===== src/rtl/operand_sel_pipe.sv =====
// operand_sel_pipe: registered N-way operand selector with valid/ready handshake and transfer counter
// Ports:
//   clk, rst                 rising-edge clock, asynchronous active-high reset
//   in_data[N_IN*WIDTH]      packed inputs, input k at [k*WIDTH +: WIDTH]
//   in_sel, in_valid         select code and upstream valid, sampled together
//   in_ready                 stage can accept this cycle
//   out_data, out_sel        registered operand and the select code it came from
//   out_valid, out_ready     output handshake
//   xfer_cnt                 wrapping count of delivered operands
//   sel_err                  sticky out-of-range select flag (only with OPERAND_SEL_ERR_EN)
module operand_sel_pipe #(
    parameter int WIDTH = 8,
    parameter int N_IN  = 4,
    parameter int SEL_W = 2,
    parameter int CNT_W = 8
) (
    input  logic                  clk,
    input  logic                  rst,
    input  logic [N_IN*WIDTH-1:0] in_data,
    input  logic [SEL_W-1:0]      in_sel,
    input  logic                  in_valid,
    output logic                  in_ready,
    output logic [WIDTH-1:0]      out_data,
    output logic [SEL_W-1:0]      out_sel,
    output logic                  out_valid,
    input  logic                  out_ready,
    output logic [CNT_W-1:0]      xfer_cnt
`ifdef OPERAND_SEL_ERR_EN
    ,
    output logic                  sel_err
`endif
);
    generate
        if (N_IN < 2 || N_IN > 16) begin : g_bad_n_in
            $error("operand_sel_pipe: N_IN must be in 2..16");
        end
        if ((1 << SEL_W) < N_IN) begin : g_bad_sel_w
            $error("operand_sel_pipe: SEL_W too narrow for N_IN");
        end
    endgenerate
    logic [WIDTH-1:0] sel_data;
    logic             sel_hit;
    logic             accept;
    logic             deliver;
    always_comb begin
        sel_data = '0;
        sel_hit  = 1'b0;
        for (int k = 0; k < N_IN; k++) begin
            if (in_sel == SEL_W'(k)) begin
                sel_data = in_data[k*WIDTH +: WIDTH];
                sel_hit  = 1'b1;
            end
        end
    end
    assign in_ready = !out_valid || out_ready;
    assign accept   = in_valid && in_ready;
    assign deliver  = out_valid && out_ready;
    always_ff @(posedge clk or posedge rst) begin
        if (rst) begin
            out_data  <= '0;
            out_sel   <= '0;
            out_valid <= 1'b0;
            xfer_cnt  <= '0;
        end else begin
            if (accept) begin
                out_data <= sel_hit ? sel_data : '0;
                out_sel  <= in_sel;
            end
            out_valid <= accept ? 1'b1 : (deliver ? 1'b0 : out_valid);
            if (deliver)
                xfer_cnt <= xfer_cnt + CNT_W'(1);
        end
    end
`ifdef OPERAND_SEL_ERR_EN
    always_ff @(posedge clk or posedge rst) begin
        if (rst)
            sel_err <= 1'b0;
        else if (accept && !sel_hit)
            sel_err <= 1'b1;
    end
`else
    // out-of-range selects are zeroed silently, no error state kept
`endif
endmodule


===== config.mk =====
export PLATFORM = ihp-sg13g2
export DESIGN_NAME = operand_sel_pipe
export DESIGN_NICKNAME = d
export VERILOG_FILES = /design/src/rtl/operand_sel_pipe.sv
export SDC_FILE = /design/constraint.sdc
export NUM_CORES = 1
export LEC_CHECK = 0
export BUFFER_PORTS_ARGS = -buffer_cell sg13g2_buf_2
export CORE_UTILIZATION = 41
export CTS_CLUSTER_DIAMETER = 100
export DETAILED_ROUTE_END_ITERATION = 16
export PLACE_DENSITY = 0.73
export SYNTH_ARGS = -nofsm -noshare
export SYNTH_HDL_FRONTEND = slang
export SYNTH_SLANG_ARGS = --single-unit

===== constraint.sdc =====
create_clock -name clk -period 0.8 [get_ports clk]
set_input_delay 0.08 -clock clk [delete_from_list [all_inputs] [get_ports clk]]
set_output_delay 0.08 -clock clk [all_outputs]
set_load 0.01 [all_outputs]

==> flow_summary.yaml, run 1 <==
outcome:
  status: "finished, final reports clean"
hold_path:
  hp-class: "primary input to flop"
  min_path_cells: 2
grt:
  antenna_found_initial: 0
  overflow: 0
  grtUsageTotal_pct: 5.352
  grt_pass1_wl_mm: 5.522
  grt_util_metal4_pct: 0
  metal2_usage_pct: 11.26
  grt_pass1_vias: 840
  grt_max_degree: 9
  use_metal3_pct: 10.19
  busiest_layer: "Metal2"
place:
  placed_cell_area_um2: 2319
  io_buffers: 57
  hpwl_mm: 3.125
  dpl.cell_count: 131
  routabilityCongestion: 0.5861
  preCtsSetupSlack_ns: -0.06431
critical_path:
  required_ns: 0.86
  crit_slowest_cell: "dfrbpq_2"
  cp.depth: 5
  reg2reg_depth: 5
  crit_fanout: 3
  crit_path_cell_trace: "nand4_1, buf_2, buf_2, buf_1, xnor2_1"
  critPathTopFamily: "buffers and inverters"
  worst_setup_path_end_kind: "flop"
  worstPathArrival_ns: 0.84
  criticalPathCategory: "flop to flop"
  rrSetupSlack_ns: 0.03
  crit_path_max_incr_delay_ns: 0.20
  cp_num_buf_inv: 3
  cp-start-kind: "flop"
  cpMostUsedCell: "buf_2"
layout:
  antenna_cells: 0
  stdcell_count: 144
  drive_gt1_share_pct: 53.47
  postLayoutCellArea_um2: 2459
  syn2layout_area_growth_pct: 44.00
  final_nets: 181
  final_util_pct: 63.67
synth:
  ys_ff_latch: 19
  synth.yosys.seq_area_share_pct: 54.52
  synth_cells: 64
  synth_nets: 102
  synth.area.mux_share_pct: 28.48
  yosys_warnings: 1
  syn_area_um2: 1707
  ys_top_cells_by_area: "dfrbpq_1 55%, mux4_1 18%, mux2_1 11%, xnor2_1 5.1%, buf_4 1.7%"
  synth.distinct_cells: 15
  avgSynthCellArea_um2: 26.68
  synth_comb_area_leader: "multiplexers"
  synth_simple_gate_area_share_pct: 7.333
  post-synth-top-area-cell: "dfrbpq_1"
  synth_top_area_share_pct: 54.52
  synth_xor_area_share_pct: 6.801
  synth_compound_area_share_pct: 0
drt:
  wl_metal2_mm: 1.721
  wl_metal4_um: 15
  dr.first_iter.drc_count: 35
  viasPerCell: 5.007
  drc_errors: 0
  vias: 721
  antenna_left: 0
  wl_mm: 3.702
  dr_wl_metal3_mm: 1.955
  avgRoutedWirePerCell_um: 25.71
  dr.pass1.iters: 4
timing:
  max_freq_mhz: 1292
  finalCritPeriodShare_pct: 96.73
  fin_ws_ns: 0.02619
  rsz0062_at_grt: "true"
  fin_skew_ns: 0.004467
  drv_fanout: 0
  slew_headroom_pct: 92.07
  final_hold_viol_count: 0
  worst_pin_slew_ns: 0.1988
  setup_violations: 0
  fin_crit_ns: 0.7738
  slew_violations: 0
clocking:
  clock_latency_ns: 0.18
  clock_sinks: 19
  clockRootBuffer: "buf_2"
  cts_buffers: 5
  clk_path_buf_depth: 2
  h-tree-depth: 2
  path_clk_slew_ns: 0.06
  cts_tree: "built"
floorplan:
  ios: 58
  die_x_um: 99.53
  initial_core_util_pct: 44.22
  rows: 16
  die_h_um: 99.53
  die_area_um2: 9906
  taps: 0
  core-area_um2: 3861
power:
  peakVddDrop_mv: 9.775
  leakage_nw: 105.7
  powerDensity_nw_per_um2: 1119
flow_run:
  cap_violations: 0
[flip-flops by register name, summed over array words and instances (netlist names)]
register and cells:
out_data 8, out_valid 1, xfer_cnt 8, out_sel 2
[power by group]
group          total, mW  switching, mW  internal (mW)
Sequential          1.67         0.0849           1.59
Combinational      0.732          0.311          0.421
Clock              0.347          0.191          0.156
Total               2.75          0.587           2.16
[cell usage after synthesis, drive strengths merged]
master / count
nand2: 4
nand4: 1
nand3: 3
mux2: 10
nor2: 1
and4: 1
nor3: 2
nand2b: 2
dfrbpq: 19
buf: 3
inv: 2
xnor2: 6
mux4: 8
xor2: 2
[placed cells by master, fill, tap and decap left out, types with 2 or more instances in the layout]
cell type   n
buf_1      11
buf_2      68
buf_8       2
dfrbpq_1   17
dfrbpq_2    2
inv_1       3
mux2_1     10
mux4_1      8
nand2_1     3
nand2b_1    2
nand3_1     3
nor3_2      2
xnor2_1     6
xor2_1      2
[worst paths after layout]
| path | from | endpoint |
|---|---|---|
| max | xfer_cnt[1] | xfer_cnt[2] |
| min | in_valid | out_valid |
| max reg2reg | xfer_cnt[1] | xfer_cnt[2] |
| min reg2reg | xfer_cnt[4] | xfer_cnt[4] |
| max in group asynchronous | rst | xfer_cnt[0] |
| min in group asynchronous | rst | xfer_cnt[3] |
[metal layers]
metal / vias up / share of wire [%]
Metal1: 416 / -
Metal2: 296 / 46
Metal3: 7 / 53
Metal4: 2 / 0.41
Metal5: - / 0.27
[kinds of logic after synthesis]
logic type             after synthesis
AND/OR/NAND/NOR                     14
multiplexers                        18
flip-flops                          19
buffers and inverters                5
XOR/XNOR                             8
[what timing repair did]
| item | 4_1_cts | 5_1_grt |
|---|---|---|
| resized for setup | 0 | 8 |
| setup endpoints to repair | 2 | 14 |
| hold buffers | 0 | 0 |
| pin swaps | 1 | 4 |
| cloned | 0 | 0 |
| setup buffers | 2 | 3 |
[metrics by stage]
| stage | setup TNS [ns] | hold WS [ns] | total power, mW |
|---|---|---|---|
| floorplan | 0 | 0.1768 | 2.001 |
| global placement | 0 | 0.2499 | 2.349 |
| detailed placement | -0.07969 | 0.2514 | 2.364 |
| CTS | 0 | 0.05857 | 2.714 |
| global route | -0.1861 | 0.06206 | 2.879 |
| finish | 0 | 0.06765 | 2.751 |
[worst register-to-register path: cells and delay by family, from the launching register on]
kind,cells,stage delay [ns]
flops,1,0.20
simple gates,1,0.10
buf+inv,3,0.28
xor+xnor,1,0.09
[final cells by class]
cell class	instances	area (µm²)
timing repair buffer	75	698.5
inverter	2	10.89
multi-input combinational	40	749.3
fill	192	1403
sequential	19	934.4
clock buffer	7	59.88
clock inverter	1	5.443
(Power assumes the default switching activity.)
==> inputs of run 2 (changes only) <==
--- a/config.mk
+++ b/config.mk
@@ -6,6 +6,7 @@
 export NUM_CORES = 1
 export LEC_CHECK = 0
 export BUFFER_PORTS_ARGS = -buffer_cell sg13g2_buf_2
+export CORE_MARGIN = 25
 export CORE_UTILIZATION = 41
 export CTS_CLUSTER_DIAMETER = 100
 export DETAILED_ROUTE_END_ITERATION = 16
==> run 2 against run 1 <==
Combinational power about the same. Core utilization increased by 0.19 points. Largest cell class unchanged. Final cell count increased by 1.4%. First-iteration DRC count increased by 17%. Die area increased by 32%. Worst hold slack got worse by 0.0021 ns. Final area increased by 0.30%. Non-clock buffer count increased by 2. Maximum frequency increased by 3.7%. Clock-buffer cell count unchanged.
==> flow_summary.yaml, run 2 (synthesis results as in run 1) <==
hold_path:
  hp-class: "primary input to flop"
  min_path_cells: 2
layout:
  layout_commonest_cell: "buf_2"
  regArea_um2: 932.6
  antenna_cells: 0
  drive_gt1_share_pct: 48.63
  syn2layout_area_growth_pct: 44.42
  reg_top3: "out_data (8), xfer_cnt (8), out_sel (2)"
  fillers: 193
  mostFrequentLayoutCells: "63 x buf_2, 18 x dfrbpq_1, 17 x buf_1, 10 x mux2_1, 8 x mux4_1"
  final_nets: 183
  multi_input_area_um2: 745.7
power:
  p_total_mw: 2.760
  leakage_nw: 105.7
  peakVddDrop_mv: 12.34
  powerDensity_nw_per_um2: 1119
drt:
  drc_errors: 0
  viasPerCell: 5.110
  wl_metal4_um: 0
  avgRoutedWirePerCell_um: 29.61
  antenna_left: 0
  dr_wl_metal3_mm: 2.371
  vias: 746
  wl_mm: 4.323
  dr.first_iter.drc_count: 41
  dr.pass1.iters: 4
  wl_metal2_mm: 1.952
grt:
  grt_max_degree: 9
  overflow: 0
  grt_pass1_wl_mm: 6.278
  antenna_found_initial: 0
  grtUsageTotal_pct: 4.835
  grt_pass1_vias: 864
timing:
  hold_ws_ns: 0.06557
  setup_violations: 0
  slew_violations: 0
  final_hold_viol_count: 0
  drv_fanout: 0
  finalCritPeriodShare_pct: 93.25
  setup-tns-final_ns: 0
  max_freq_mhz: 1340
  fin_crit_ns: 0.7460
  slew_headroom_pct: 92.75
  worst_pin_slew_ns: 0.1817
  fin_skew_ns: 0.003879
  rsz0062_at_grt: "true"
clocking:
  clockRootBuffer: "buf_2"
  clock_sinks: 19
  path_clk_slew_ns: 0.05
  h-tree-depth: 2
  clock_latency_ns: 0.19
  clk_path_buf_depth: 2
  cts_tree: "built"
  cts_buffers: 5
critical_path:
  cp-start-kind: "flop"
  reg2reg_depth: 4
  worst_setup_path_end_kind: "output pin"
  cp_num_buf_inv: 2
  crit_path_max_incr_delay_ns: 0.21
  crit_path_cell_trace: "nand2b_1, buf_1, buf_2"
  crit_slowest_cell: "dfrbpq_2"
  worstPathArrival_ns: 0.67
  cp.depth: 3
  criticalPathCategory: "flop to output pin"
  crit_fanout: 5
  required_ns: 0.72
  critPathTopFamily: "flip-flops"
floorplan:
  core-area_um2: 3861
  initial_core_util_pct: 44.22
  die_area_um2: 13120
  ios: 58
  rows: 16
  die_h_um: 114.5
  taps: 0
  die_x_um: 114.5
place:
  hpwl_mm: 3.621
  routabilityCongestion: 0.5897
  io_buffers: 57
flow_run:
  cap_violations: 0
outcome:
  status: "finished, final reports clean"
## run 2: path summary, 6_finish.rpt
| check | startpoint | endpoint | slack [ns] |
|---|---|---|---|
| setup / recovery | out_valid | in_ready | 0.05 |
| hold / removal | in_valid | out_valid | 0.07 |
| setup reg to reg | xfer_cnt[1] | xfer_cnt[7] | 0.06 |
| hold reg to reg | xfer_cnt[7] | xfer_cnt[7] | 0.29 |
| max in group asynchronous | rst | xfer_cnt[0] | 0.46 |
| min in group asynchronous | rst | out_data[5] | 0.26 |
## run 2: power breakdown
group,internal [mW],total [mW],switching (mW)
Sequential,1.58,1.67,0.0879
Combinational,0.411,0.730,0.319
Clock,0.156,0.360,0.204
Total,2.15,2.76,0.610
## run 2: stage by stage
step	util, %	std cells	setup slack (ns)	area, µm²
2_1_floorplan	-	64	0.003161	1709
3_3_place_gp	59.77	132	0.01168	2308
3_5_place_dp	59.77	132	-0.03994	2308
4_1_cts	61.84	141	0.0007777	2388
5_1_grt	63.86	146	-0.02615	2466
6_report	63.86	146	0.05397	2466
## run 2: per-layer routing
layer | part of all wire, % | track usage (%)
Metal5 | 0 | 0
Metal4 | 0 | 0
Metal3 | 55 | 9.065
Metal2 | 45 | 10.38
## run 2: layout make-up
class	count	area share (%)
multi-input combinational	40	30.24
clock inverter	1	0.2208
sequential	19	37.82
timing repair buffer	77	28.84
inverter	2	0.4415
clock buffer	7	2.428
## run 2: what timing repair did
item | 4_1_cts | 5_1_grt
pin swaps | 1 | 2
gates resized for setup | 0 | 5
setup endpoints to repair | 2 | 10
hold buffers | 0 | 0
setup buffers | 1 | 5
